### src/rtl/ws2812_driver.sv
// WS2812 single-wire serialiser: latches one {G,R,B} colour on start and sends 24 bits
// MSB first, then holds the line low for the latch gap before pulsing done.
module ws2812_driver #(
  parameter int unsigned T0H     = 8,
  parameter int unsigned T1H     = 16,
  parameter int unsigned T_BIT   = 25,
  parameter int unsigned T_LATCH = 1000
) (
  input  logic       clk,
  input  logic       rst_n,
  input  logic       start,
  input  logic [7:0] red,
  input  logic [7:0] green,
  input  logic [7:0] blue,
  output logic       busy,
  output logic       done,
  output logic       dout
);

  localparam int unsigned TMax = (T_BIT > T_LATCH) ? T_BIT : T_LATCH;
  localparam int unsigned TW   = (TMax > 1) ? $clog2(TMax) : 1;

  localparam logic [TW-1:0] BitLast   = TW'(T_BIT - 1);
  localparam logic [TW-1:0] LatchLast = TW'(T_LATCH - 1);
  localparam logic [TW-1:0] High0     = TW'(T0H);
  localparam logic [TW-1:0] High1     = TW'(T1H);

  typedef enum logic [1:0] {StIdle, StBit, StLatch} state_e;

  state_e        state_q;
  logic [23:0]   shift_q;
  logic [4:0]    cnt_q;
  logic [TW-1:0] timer_q;
  logic          busy_q;
  logic          done_q;
  logic          dout_q;

  logic [TW-1:0] timer_inc;
  logic [TW-1:0] high_cur;

  assign timer_inc = timer_q + 1'b1;
  assign high_cur  = shift_q[23] ? High1 : High0;

  // dout is registered, so each edge loads the level belonging to the next timer value.
  always_ff @(posedge clk or negedge rst_n) begin
    if (!rst_n) begin
      state_q <= StIdle;
      shift_q <= '0;
      cnt_q   <= '0;
      timer_q <= '0;
      busy_q  <= 1'b0;
      done_q  <= 1'b0;
      dout_q  <= 1'b0;
    end else begin
      done_q <= 1'b0;
      unique case (state_q)
        StIdle: begin
          busy_q <= 1'b0;
          dout_q <= 1'b0;
          if (start) begin
            shift_q <= {green, red, blue};
            cnt_q   <= 5'd23;
            timer_q <= '0;
            state_q <= StBit;
            busy_q  <= 1'b1;
            dout_q  <= 1'b1;
          end
        end
        StBit: begin
          busy_q <= 1'b1;
          if (timer_q == BitLast) begin
            timer_q <= '0;
            if (cnt_q == 5'd0) begin
              state_q <= StLatch;
              dout_q  <= 1'b0;
            end else begin
              shift_q <= {shift_q[22:0], 1'b0};
              cnt_q   <= cnt_q - 5'd1;
              dout_q  <= 1'b1;
            end
          end else begin
            timer_q <= timer_inc;
            dout_q  <= (timer_inc < high_cur);
          end
        end
        StLatch: begin
          dout_q <= 1'b0;
          if (timer_q == LatchLast) begin
            state_q <= StIdle;
            timer_q <= '0;
            busy_q  <= 1'b0;
            done_q  <= 1'b1;
          end else begin
            busy_q  <= 1'b1;
            timer_q <= timer_inc;
          end
        end
        default: begin
          state_q <= StIdle;
          busy_q  <= 1'b0;
          dout_q  <= 1'b0;
        end
      endcase
    end
  end

  assign busy = busy_q;
  assign done = done_q;
  assign dout = dout_q;

endmodule

### config.mk
export PLATFORM = asap7
export DESIGN_NAME = ws2812_driver
export DESIGN_NICKNAME = d
export VERILOG_FILES = /design/src/rtl/ws2812_driver.sv
export SDC_FILE = /design/constraint.sdc
export NUM_CORES = 1
export LEC_CHECK = 0
export BUFFER_PORTS_ARGS = -buffer_cell BUFx3_ASAP7_75t_R
export CAP_MARGIN = 20
export CORE_MARGIN = 1.5
export CORE_UTILIZATION = 45
export CORNER = BC
export DETAILED_ROUTE_END_ITERATION = 16
export PLACE_DENSITY = 0.78
export SYNTH_ARGS = -nofsm -noshare
export SYNTH_HDL_FRONTEND = slang
export SYNTH_SLANG_ARGS = --single-unit
### constraint.sdc
# times in ps, capacitances in fF
create_clock -name clk -period 560 [get_ports clk]
set_clock_uncertainty 20 [all_clocks]
set_input_delay 112 -clock clk [delete_from_list [all_inputs] [get_ports clk]]
set_output_delay 112 -clock clk [all_outputs]
set_load 5 [all_outputs]
# After elaboration in Yosys (flattened, before gate mapping)
# Index checks and enable logic that the tools add are counted.
# W data, S select, Z words.
# totals
regBits,44
input_bits,27
output_inout_bits,3
wordCells,52
# classes
n_addsub,2
magnitude_cmp,1
eq_ne,9
n_mux,26
reduce_logical,7
# op_table
operator,n
$mux W24,3
$pmux W24 S2,1
$mux W10,3
$pmux W10 S3,1
$mux W5,4
$add A10 B1 Y10 const B,1
$eq A10 B10 Y1 const B,1
$eq A10 B5 Y1 const B,1
$lt A10 B5 Y1,1
$ne A2 B2 Y1 const B,5
$pmux W5 S2,1
$mux W2,4
$reduce_and A4 Y1,2
$mux W1,6
$pmux W2 S3,1
$logic_not A5 Y1,1
$sub A5 B1 Y5 const B,1
$pmux W1 S3,1
$reduce_bool A3 Y1,1
$eq A2 B1 Y1 const B,1
$eq A2 B2 Y1 const B,1
$logic_not A2 Y1,1
$pmux W1 S2,1
$reduce_and A2 Y1,1
$reduce_bool A2 Y1,1

# Depth between registers and ports, before layout
# Gate-level depths: netlist of the first run.
# depth
depth_word,4
ltp_mapped,8
ltp_nobuf,5

# Least setup slack after synthesis of the first run
# No wires, ideal clock.
# synth_path
path_type,input-to-reg
from,in start
to,reg shift_q[2]
setup_time_ps,14.7
t_arrival_ps,212.8
required_time_ps,525.3
setup_slack_ps,312.5
cell_stages,6
n_path_buf,2
cell_sequence,OAI21x1 -> AO211x2 -> BUFx3 -> BUFx2 -> NAND2x1 -> OA21x2
# synth_via
elab_chain_cells,2
# synth_rtl
item,line_no,source
from (decl),11,"input logic start,"
$ne A2 B2 Y1 (no source line),n/a,
$reduce_and A4 Y1 (no source line),n/a,
to (signal assigned),61,"shift_q <= {green, red, blue};"
to (signal assigned),77,"shift_q <= {shift_q[22:0], 1'b0};"
to (decl),31,logic [23:0] shift_q;
# Every way passes these cells.
# A chain may end at the register's enable or synchronous reset.

# Worst setup path after layout of the first run
# layout_path
from,reg state_q[0]
to,reg cnt_q[2]
# layout_via
elab_chain_cells,3
word_cells_on_any_way,8
cone_classes,4 x eq/ne; 1 x mux; 3 x reduce/logical
# layout_rtl
item,line_no,source
from (decl),30,state_e state_q;
from (signal assigned),47,state_q <= StIdle;
from (signal assigned),64,state_q <= StBit;
from (signal assigned),74,state_q <= StLatch;
$eq A2 B1 Y1 / $logic_not A2 Y1 (equally long branches),56,unique case (state_q)
$ne A2 B2 Y1 (no source line) / $reduce_bool A2 Y1 (equally long branches),n/a,
$reduce_and A4 Y1 (no source line),n/a,
to (signal assigned),78,cnt_q <= cnt_q - 5'd1;
to (decl),32,logic [4:0] cnt_q;
# Several ways; a longest one is shown, not always the timed one.

==> key figures, run 1 <==
Placement
  – # port buffers: 29
  – Final HPWL DP: around 400 um
  – Placed cell count: roughly 380
  – Final Wtd Congestion: between 0.4 and 0.5
  – Pre-CTS setup slack: approximately 240 ps

Job
  – MaxCap Viol Count: 0

Power
  – Pwr per Cell Area: between 4000 and 5000 nW/um^2
  – Leakage dissipation: ~0.025 uW
  – Overall power: ~180 uW
  – Peak VDD IR: ~1.7 mV

Yosys
  – Sequential share of the synthesized area: between 40% and 50%
  – Cell area after synthesis: approximately 36 um^2
  – Top_reg_cell synth: DFFASRHQNx1
  – Post-synthesis cell type count: 34
  – YS warnings: 1
  – Post-Synthesis Cells: between 200 and 300
  – Asr flop ratio synth: 100.0%
  – Syn avg cell area: about 0.14 um^2
  – Post-synthesis register bit count: 44

Finish
  – Post-Layout Cell Count: between 300 and 400
  – Diode count: 0
  – Share of cells above drive strength 1: ~28%
  – Syn-to-layout area delta: 16.65%
  – Nets: 349

Clock network
  – Clock transition at path regs: 28 ps
  – Hold buffer count at CTS: 0
  – Cts bufs inserted: 5
  – Root Buffer: BUFx2
  – # H-tree levels: 2
  – CTS Buffer Depth: 2
  – Sink Count: 44
  – Post-CTS sizing: 0
  – CTS tree: built
  – Setup Fix Bufs, Post-CTS: 0
  – Clk Latency, worst-skew pair: around 40 ps

Critical path
  – CP startpoint kind: register
  – FF-to-FF Start: state_q[0]$_DFFE_PN0P_
  – Worst setup path start: state_q[0]$_DFFE_PN0P_
  – Critical Path Fanout Max: 55
  – WP data arrival: approximately 310 ps
  – Critical path class: register to register
  – Worst Path Required: around 570 ps
  – Critical Path Sink Type: register

GRT
  – Pin count of the biggest net entering global routing: 56
  – GR Util All Layers: 5.202%
  – First-pass GRT wire length: a little under 1000 um
  – Vias in the first global route: between 2000 and 2500
  – Gr ovfl total: 0

STA
  – Fin Setup TNS: 0 ps
  – Worst Tran Pin Value: roughly 180 ps
  – Final setup vio count: 0
  – Final Hold Viols: 0
  – RSZ-0062 raised after global routing: false
  – Post-layout minimum cycle time: slightly below 300 ps
  – Relative slew slack: between 40% and 50%
  – Fin worst setup slack: around 260 ps
  – F_max: roughly 3400 MHz
  – Slew Limit Fails: 0
  – Final worst-path cycle share: a little over half

Drt
  – M3 WL: 273 um
  – Vias/cell: roughly 6.2
  – Final WL: around 600 um
  – WL/cell: between 1.5 and 2 um
  – Wire length on M2: 243 um
  – First-pass iteration count of the detailed router: 2
  – Post-route antenna net violation count: 0
  – DRC: 0
  – M4 routed WL: ~44 um
  – Drt initial violations: approximately 130
  – Overall via count from detail_route: 2406

Floorplanning
  – # IOs: 30
  – Die width: around 12 um
  – Die Height: 11.95 um
  – Initial Util: 46.86%
  – Core footprint: about 77 um^2
  – Die area: ~140 um^2
  – Row cnt: 32

Worst hold path
  – Hold Path Class: register to register
  – Worst hold start: cnt_q[4]$_DFFE_PN0P_

Outcome
  – Outcome: complete, no violations
==> per-stage QoR <==
stage	util [%]	hold slack, ps	area, um^2
2_1_floorplan	-	15.95	37.95
3_3_place_gp	53.35	17.24	41.07
3_5_place_dp	53.35	18.88	41.07
4_1_cts	54.66	18.86	42.08
5_1_grt	54.66	20.21	42.08
6_report	54.66	18.27	42.08
==> worst max-delay path: stages, from the launching register on <==
cell	delay, ps
DFFASRHQNx1	58
INVx1	28
AND2x6	28
AO211x2	88
OR2x2	37
OA21x2	18
==> cells in the mapped netlist, types with 2 or more instances <==
cell,n,area (um^2)
OAI21x1,5,0.5832
OR2x2,5,0.4374
OR3x1,4,0.3499
AO21x1,31,2.712
AOI21x1,3,0.3499
BUFx2,12,0.8748
AO32x1,2,0.2333
OR4x1,2,0.2041
AND4x2,2,0.2333
NAND2x1,29,2.537
NOR2x1,29,2.537
INVx1,24,1.050
AND2x2,4,0.3499
OA21x2,29,2.960
AO22x1,2,0.2624
AO221x2,2,0.3208
OR5x1,2,0.2333
AND3x1,6,0.5249
DFFASRHQNx1,44,16.68
AO21x2,4,0.4082
AND5x1,3,0.3499
==> path summary, 6_finish.rpt <==
check / depth (start not counted) / slack, ps / end
setup / recovery: 5 / 262 / cnt_q[2]$_DFFE_PN0P_
setup reg to reg: 5 / 262 / cnt_q[2]$_DFFE_PN0P_
hold / removal: 1 / 18 / cnt_q[4]$_DFFE_PN0P_
hold reg to reg: 1 / 18 / cnt_q[4]$_DFFE_PN0P_
max in group asynchronous: 1 / 432 / timer_q[1]$_DFFE_PN0P_
min in group asynchronous: 1 / 56 / shift_q[16]$_DFFE_PN0P_
==> power by group <==
group / leakage, uW / switching [uW] / total (uW) / internal (uW)
Combinational: 0.0188 / 6.15 / 10.7 / 4.51
Clock: 0.000826 / 38.3 / 82.6 / 44.4
Sequential: 0.00533 / 0 / 89.0 / 89.0
==> routing by layer <==
layer	GRT usage, %	vias up	part of all wire, %
M6	0	0	0
M7	0	-	0
M1	-	950	-
M2	12.22	1327	42
M5	1.916	0	4.1
M3	9.867	108	47
M4	1.546	21	7.5
==> state kept, by name (all words and copies together), names as in the netlist <==
register	cells
busy	1
cnt_q	5
done	1
dout	1
shift_q	24
state_q	2
timer_q	10
==> layout by cell type, fill, tap and decap left out <==
cell type,count
AND2x2,4
OR5x1,2
AOI21x1,3
OAI22x1,1
OR3x4,1
NAND3x1,1
OR4x1,2
TIEHIx1,44
OA21x2,29
BUFx3,30
DFFASRHQNx1,44
OR3x1,4
AO22x1,2
AO21x1,31
AND4x1,1
NOR2x1,29
BUFx2,5
BUFx8,1
AO221x2,2
AND4x2,2
AND2x6,1
BUFx12,2
MAJx2,1
AO22x2,1
OR4x2,1
AO32x1,2
AND3x1,6
AND5x1,3
AO21x2,4
INVx1,24
OAI21x1,5
AO211x2,1
OR2x2,5
NAND2x1,29
==> cell type report <==
type / count / area (um^2)
clock buffer: 8 / 1.006
fill: 408 / 34.90
inverter: 24 / 1.050
multi-input combinational: 173 / 16.93
sequential: 44 / 16.68
tap: 64 / 1.866
tie: 44 / 1.925
timing repair buffer: 30 / 2.624
==> kinds of logic after synthesis <==
group	after synthesis	synth area share, %
simple gates	91	23.40
compound gates	81	23.16
flops	44	46.24
fa+ha+maj	1	0.3638
buf+inv	39	6.710
other cells	1	0.1213
(Power assumes the default switching activity.)
==> inputs of run 2 (changes only) <==
Settings changed: PLACE_DENSITY 0.78 to 0.8.
Clock period 560 ps to 250 ps, I/O delays scaled along.
==> run 2 against run 1 <==
Non-clock buffer count increased by 10; maximum frequency increased by 23%; power increased by 100%; sequential cell count unchanged; largest cell class unchanged; final cell count increased by 2.6%; global-route usage increased by 0.11 points; first-iteration DRC count decreased by 42%; critical path depth unchanged; core utilization increased by 0.98 points.
==> key figures, run 2 (synthesized netlist as in run 1, its figures left out) <==
STA
  – F_max: 4119 MHz (+23%)
  – Post-layout minimum cycle time: 242.8 ps (-55.53 ps)
  – Worst Tran Pin Value: 106.1 ps (-76.40 ps)
  – Final worst-path cycle share: 97.11% (+44 points)
  – Fin Setup TNS: 0 ps (unchanged)
  – Relative slew slack: 66.83% (+24 points)
  – Final Hold Viols: 0 (unchanged)
  – Slew Limit Fails: 0 (unchanged)
  – RSZ-0062 raised after global routing: false
  – Final setup vio count: 0 (unchanged)

Drt
  – Drt initial violations: 74 (-42%)
  – M3 WL: 280 um (+2.6%)
  – M4 routed WL: 55 um (+25%)
  – First-pass iteration count of the detailed router: 2 (unchanged)
  – WL/cell: 1.531 um (+1.3%)
  – Final WL: 608 um (+3.9%)
  – DRC: 0 (unchanged)
  – Post-route antenna net violation count: 0 (unchanged)
  – Wire length on M2: 249 um (+2.5%)
  – Overall via count from detail_route: 2492 (+3.6%)
  – Vias/cell: 6.277 (+0.97%)

Clock network
  – Root Buffer: BUFx2
  – # H-tree levels: 2 (unchanged)
  – Clock transition at path regs: 29 ps (about the same)
  – CTS Buffer Depth: 2 (unchanged)
  – Clk Latency, worst-skew pair: 40 ps (about the same)
  – Setup Fix Bufs, Post-CTS: 0 (unchanged)
  – Sink Count: 44 (unchanged)
  – Post-CTS sizing: 0 (unchanged)
  – Cts bufs inserted: 5 (unchanged)
  – Hold buffer count at CTS: 1 (+1)
  – CTS tree: built

Floorplanning
  – Row cnt: 32 (unchanged)
  – Die width: 11.95 um (unchanged)
  – Initial Util: 46.86% (unchanged)
  – Core footprint: 76.98 um^2 (unchanged)
  – Die area: 142.9 um^2 (unchanged)
  – # IOs: 30 (unchanged)
  – Die Height: 11.95 um (unchanged)

GRT
  – GR Util All Layers: 5.310% (+0.11 points)
  – Gr ovfl total: 0 (unchanged)
  – Vias in the first global route: 2275 (+1.6%)
  – First-pass GRT wire length: 1000 um (+1.8%)
  – Pin count of the biggest net entering global routing: 49 (-13%)

Power
  – Leakage dissipation: 0.02610 uW (+4.6%)
  – Clk network pwr share: 39.8% (-5.5 points)
  – Net Switching: 100.1 uW (+130%)
  – Logic gate share of total power: 6.6% (+0.7 points)
  – Int Power: 271.7 uW (+97%)
  – Pwr per Cell Area: 8680 nW/um^2 (+100%)
  – Peak VDD IR: 2.338 mV (+38%)
  – Sequential share of power: 53.6% (+4.8 points)
  – Sw frac: 26.92% (+2.6 points)

Critical path
  – CP startpoint kind: register
  – Critical Path Fanout Max: 18 (-67%)
  – Critical Path Sink Type: register
  – Critical path class: register to register
  – WP data arrival: 250 ps (-56 ps)
  – Worst Reg2Reg Path Length in Cells: 5 (unchanged)
  – Worst Path Required: 258 ps (-311 ps)
  – FF-to-FF Start: timer_q[6]$_DFFE_PN0P_
  – R2R setup slack: 7 ps (-254 ps)
  – RR Endpoint: state_q[1]$_DFFE_PN0P_
  – Worst setup path start: timer_q[6]$_DFFE_PN0P_

Job
  – MaxCap Viol Count: 0 (unchanged)

Finish
  – Post-Layout Cell Count: 397 (+2.6%)
  – Top Registers: shift_q x24, timer_q x10, cnt_q x5
  – Diode count: 0 (unchanged)
  – Syn-to-layout area delta: 18.75%
  – Share of cells above drive strength 1: 30.03% (+2.2 points)
  – Nets: 359 (+2.9%)
  – Largest register FFs: 24 (unchanged)
  – Most flop-heavy register: shift_q
  – Final instance area: 42.84 um^2 (+1.8%)
  – Commonest non-fill, non-tap cells in the layout: 44 x DFFASRHQNx1, 44 x TIEHIx1, 35 x BUFx3

Placement
  – Final Wtd Congestion: 0.5097 (+4.7%)
  – Final HPWL DP: 435.4 um (+9.1%)
  – Placed Area: 41.95 um^2 (+2.1%)
  – # port buffers: 29 (unchanged)
  – Placed cell count: 387 (+2.1%)

Worst hold path
  – Hold Path Class: input pin to async pin

Outcome
  – Outcome: complete, no violations
## run 2: how the worst max path moves through the flow
stage	end	slack, ps	depth (start not counted)
floorplan	state_q[1]$_DFFE_PN0P_	15	7
global placement	timer_q[2]$_DFFE_PN0P_	16	5
detailed placement	timer_q[2]$_DFFE_PN0P_	13	5
CTS	state_q[1]$_DFFE_PN0P_	8	5
global route	state_q[1]$_DFFE_PN0P_	2	5
finish	state_q[1]$_DFFE_PN0P_	7	5
## run 2: through the flow
stage               utilization [%]  power, uW  worst slack, ps  hold slack, ps
floorplan                         -      211.9            14.53           13.10
global placement              54.49      229.6            15.56           17.34
detailed placement            54.49      229.5            12.88           17.29
CTS                           55.55      372.3            7.946          0.4801
global route                  55.64      383.1            2.173           8.680
finish                        55.64      371.8            7.228           7.980
## run 2: per-layer routing
metal  up-vias  part of all wire [%]  global-route usage [%]
M5           0                   3.6                   1.680
M7           -                     0                       0
M6           0                     0                       0
M3         124                    46                   10.04
M2        1377                    41                   12.59
M1         970                     -                       -
M4          21                   9.0                   1.774
## run 2: cell type report
| class | count | area [um^2] |
|---|---|---|
| clock buffers | 7 | 0.6707 |
| clock inverters | 1 | 0.07290 |
| fillers | 418 | 34.15 |
| inverters | 24 | 1.050 |
| multi-input cells | 173 | 16.93 |
| flip-flops and latches | 44 | 16.68 |
| well taps | 64 | 1.866 |
| tie cells | 44 | 1.925 |
| repair buffers | 40 | 3.645 |
## run 2: power groups by stage
stage / Combinational (uW) / Sequential, uW / Clock [uW]
after floorplan: 6.09 / 206 / 0
after global placement: 23.7 / 206 / 0
after detailed placement: 23.7 / 206 / 0
after CTS: 24.1 / 199 / 149
after global routing: 26.1 / 200 / 157
final: 24.5 / 199 / 148
## run 2: worst max-delay path: stages, from the launching register on
cell and delay, ps:
DFFASRHQNx1 59, OR4x1 34, OR5x1 40, AO22x2 38
AOI21x1 20, AO21x2 19
==> inputs of run 3 (changes only) <==
Settings changed: CELL_PAD_IN_SITES_DETAIL_PLACEMENT set to 1, CELL_PAD_IN_SITES_GLOBAL_PLACEMENT set to 2, CORE_UTILIZATION 45 to 36, GPL_ROUTABILITY_DRIVEN set to 0, PLACE_DENSITY 0.8 to 0.9.
==> run 3 against run 2 <==
Wire length grew 13%; first-iteration DRC count down 31%; critical endpoint unchanged; critical path type unchanged; combinational power about the same; highest routed layer unchanged.
==> key figures, run 3 (synthesized netlist as in run 1, its figures left out) <==
Drt
  – Final WL: 686 um (+13%)
  – Overall via count from detail_route: 2508 (+0.64%)
  – Drt initial violations: 51 (-31%)
  – Vias/cell: 6.147 (-2.1%)
  – First-pass iteration count of the detailed router: 6 (+4)
  – M4 routed WL: 34 um (-38%)
  – Wire length on M2: 286 um (+15%)
  – DRC: 0 (unchanged)
  – Post-route antenna net violation count: 0 (unchanged)
  – M3 WL: 341 um (+22%)
  – WL/cell: 1.681 um (+9.8%)

STA
  – Relative slew slack: 64.99% (-1.8 points)
  – Final Hold Slack: 4.405 ps (-3.575 ps)
  – Final worst-path cycle share: 93.78% (-3.3 points)
  – RSZ-0062 raised after global routing: false
  – Fin worst setup slack: 15.56 ps (+8.334 ps)
  – Fin Setup TNS: 0 ps (unchanged)
  – Final setup vio count: 0 (unchanged)
  – Final Hold Viols: 0 (unchanged)
  – Post-layout minimum cycle time: 234.4 ps (-8.334 ps)
  – Slew Limit Fails: 0 (unchanged)
  – F_max: 4266 MHz (+3.6%)
  – Worst Tran Pin Value: 112.0 ps (+5.891 ps)

Finish
  – Core Util, Final: 44.50% (-11 points)
  – Commonest non-fill, non-tap cells in the layout: 44 x DFFASRHQNx1, 44 x TIEHIx1, 40 x BUFx3
  – Nets: 362 (+0.84%)
  – Share of cells above drive strength 1: 30.65% (+0.62 points)
  – Most flop-heavy register: shift_q
  – Top Registers: shift_q x24, timer_q x10, cnt_q x5
  – Post-Layout Cell Count: 408 (+2.8%)
  – Syn-to-layout area delta: 19.81%
  – Fill count: 631 (+51%)
  – Largest register FFs: 24 (unchanged)
  – Diode count: 0 (unchanged)

Clock network
  – Post-CTS sizing: 0 (unchanged)
  – # H-tree levels: 2 (unchanged)
  – Setup Fix Bufs, Post-CTS: 0 (unchanged)
  – Root Buffer: BUFx2
  – Clock transition at path regs: 32 ps (+3 ps)
  – Sink Count: 44 (unchanged)
  – CTS tree: built
  – CTS Buffer Depth: 2 (unchanged)
  – Clk Latency, worst-skew pair: 41 ps (about the same)
  – Hold buffer count at CTS: 2 (+1)
  – Cts bufs inserted: 5 (unchanged)

GRT
  – First-pass GRT wire length: 1142 um (+14%)
  – Pin count of the biggest net entering global routing: 45 (-8.2%)
  – GR Util All Layers: 5.114% (-0.20 points)
  – Vias in the first global route: 2570 (+13%)
  – Gr ovfl total: 0 (unchanged)

Critical path
  – FF-to-FF Start: timer_q[9]$_DFFE_PN0P_
  – R2R setup slack: 16 ps (+8 ps)
  – WP data arrival: 242 ps (-9 ps)
  – Worst Path Required: 257 ps (about the same)
  – Critical path class: register to register
  – Worst Setup EP: state_q[1]$_DFFE_PN0P_
  – RR Endpoint: state_q[1]$_DFFE_PN0P_
  – Critical Path Fanout Max: 18 (unchanged)
  – Worst setup path start: timer_q[9]$_DFFE_PN0P_
  – CP startpoint kind: register
  – Critical Path Sink Type: register
  – Worst Reg2Reg Path Length in Cells: 5 (unchanged)

Power
  – Pwr per Cell Area: 8687 nW/um^2 (about the same)
  – Leakage dissipation: 0.02636 uW (+1.0%)
  – Peak VDD IR: 2.297 mV (-1.7%)

Placement
  – Final HPWL DP: 498 um (+14%)
  – Placed cell count: 398 (+2.8%)
  – # port buffers: 29 (unchanged)
  – Pre-CTS setup slack: 19.52 ps (+6.635 ps)

Job
  – MaxCap Viol Count: 0 (unchanged)

Floorplanning
  – Row cnt: 36 (+13%)
  – Die Height: 13.01 um (+8.8%)
  – Die width: 13.01 um (+8.8%)
  – # IOs: 30 (unchanged)
  – Core footprint: 97.10 um^2 (+26%)
  – Die area: 169.2 um^2 (+18%)
  – Initial Util: 37.15% (-9.7 points)

Outcome
  – Outcome: complete, no violations

Worst hold path
  – Hold Path Class: input pin to async pin
## run 3: changes by cell type in the layout (fill, tap and decap cells not counted)
cell,previous run,this run
BUFx3,35,40
BUFx6f,3,1
## run 3: stage by stage
stage | cell area (um^2) | power [uW]
2_1_floorplan | 37.95 | 211.9
3_3_place_gp | 42.33 | 229.9
3_5_place_dp | 42.33 | 229.9
4_1_cts | 43.22 | 377.2
5_1_grt | 43.22 | 388.0
6_report | 43.22 | 375.4
## run 3: final cells by class
| type | instances | area [um^2] | area share, % |
|---|---|---|---|
| Sequential cell | 44 | 16.68 | 38.60 |
| Clock buffer | 7 | 0.6707 | 1.552 |
| Multi-Input combinational cell | 173 | 16.93 | 39.17 |
| Tie cell | 44 | 1.925 | 4.453 |
| Tap cell | 72 | 2.100 | 4.858 |
| Inverter | 24 | 1.050 | 2.429 |
| Clock inverter | 1 | 0.07290 | 0.1687 |
| Timing Repair Buffer | 43 | 3.791 | 8.772 |
## run 3: worst max-delay path: stages (launching register included)
cell	delay [ps]
DFFASRHQNx1	54
OR4x1	31
OR5x1	40
AO22x2	38
AOI21x1	19
AO21x2	19
## run 3: per-layer routing
| layer | up-vias | GRT usage, % | share of wire, % |
|---|---|---|---|
| M1 | 976 | - | - |
| M2 | 1429 | 11.47 | 42 |
| M3 | 85 | 10.43 | 50 |
| M4 | 18 | 1.239 | 5.0 |
| M5 | 0 | 1.739 | 3.4 |
| M6 | 0 | 0 | 0 |
| M7 | - | 0 | 0 |
## run 3: worst min path at each step
stage | to | slack, ps | depth (start not counted)
6_report | shift_q[7]$_DFFE_PN0P_ | 4 | 2
4_1_cts | shift_q[7]$_DFFE_PN0P_ | 9 | 2
5_1_grt | shift_q[7]$_DFFE_PN0P_ | 4 | 2
2_1_floorplan | busy$_DFF_PN0_ | 13 | 0
3_3_place_gp | cnt_q[4]$_DFFE_PN0P_ | 17 | 1
3_5_place_dp | cnt_q[4]$_DFFE_PN0P_ | 18 | 1
## run 3: report_power, final
part | leakage [uW] | total, uW | internal, uW | switching (uW)
logic | 0.0205 | 24.8 | 10.6 | 14.2
registers | 0.00533 | 199 | 199 | 0
clock network | 0.000538 | 151 | 61.7 | 89.4
total | 0.0264 | 375 | 272 | 104
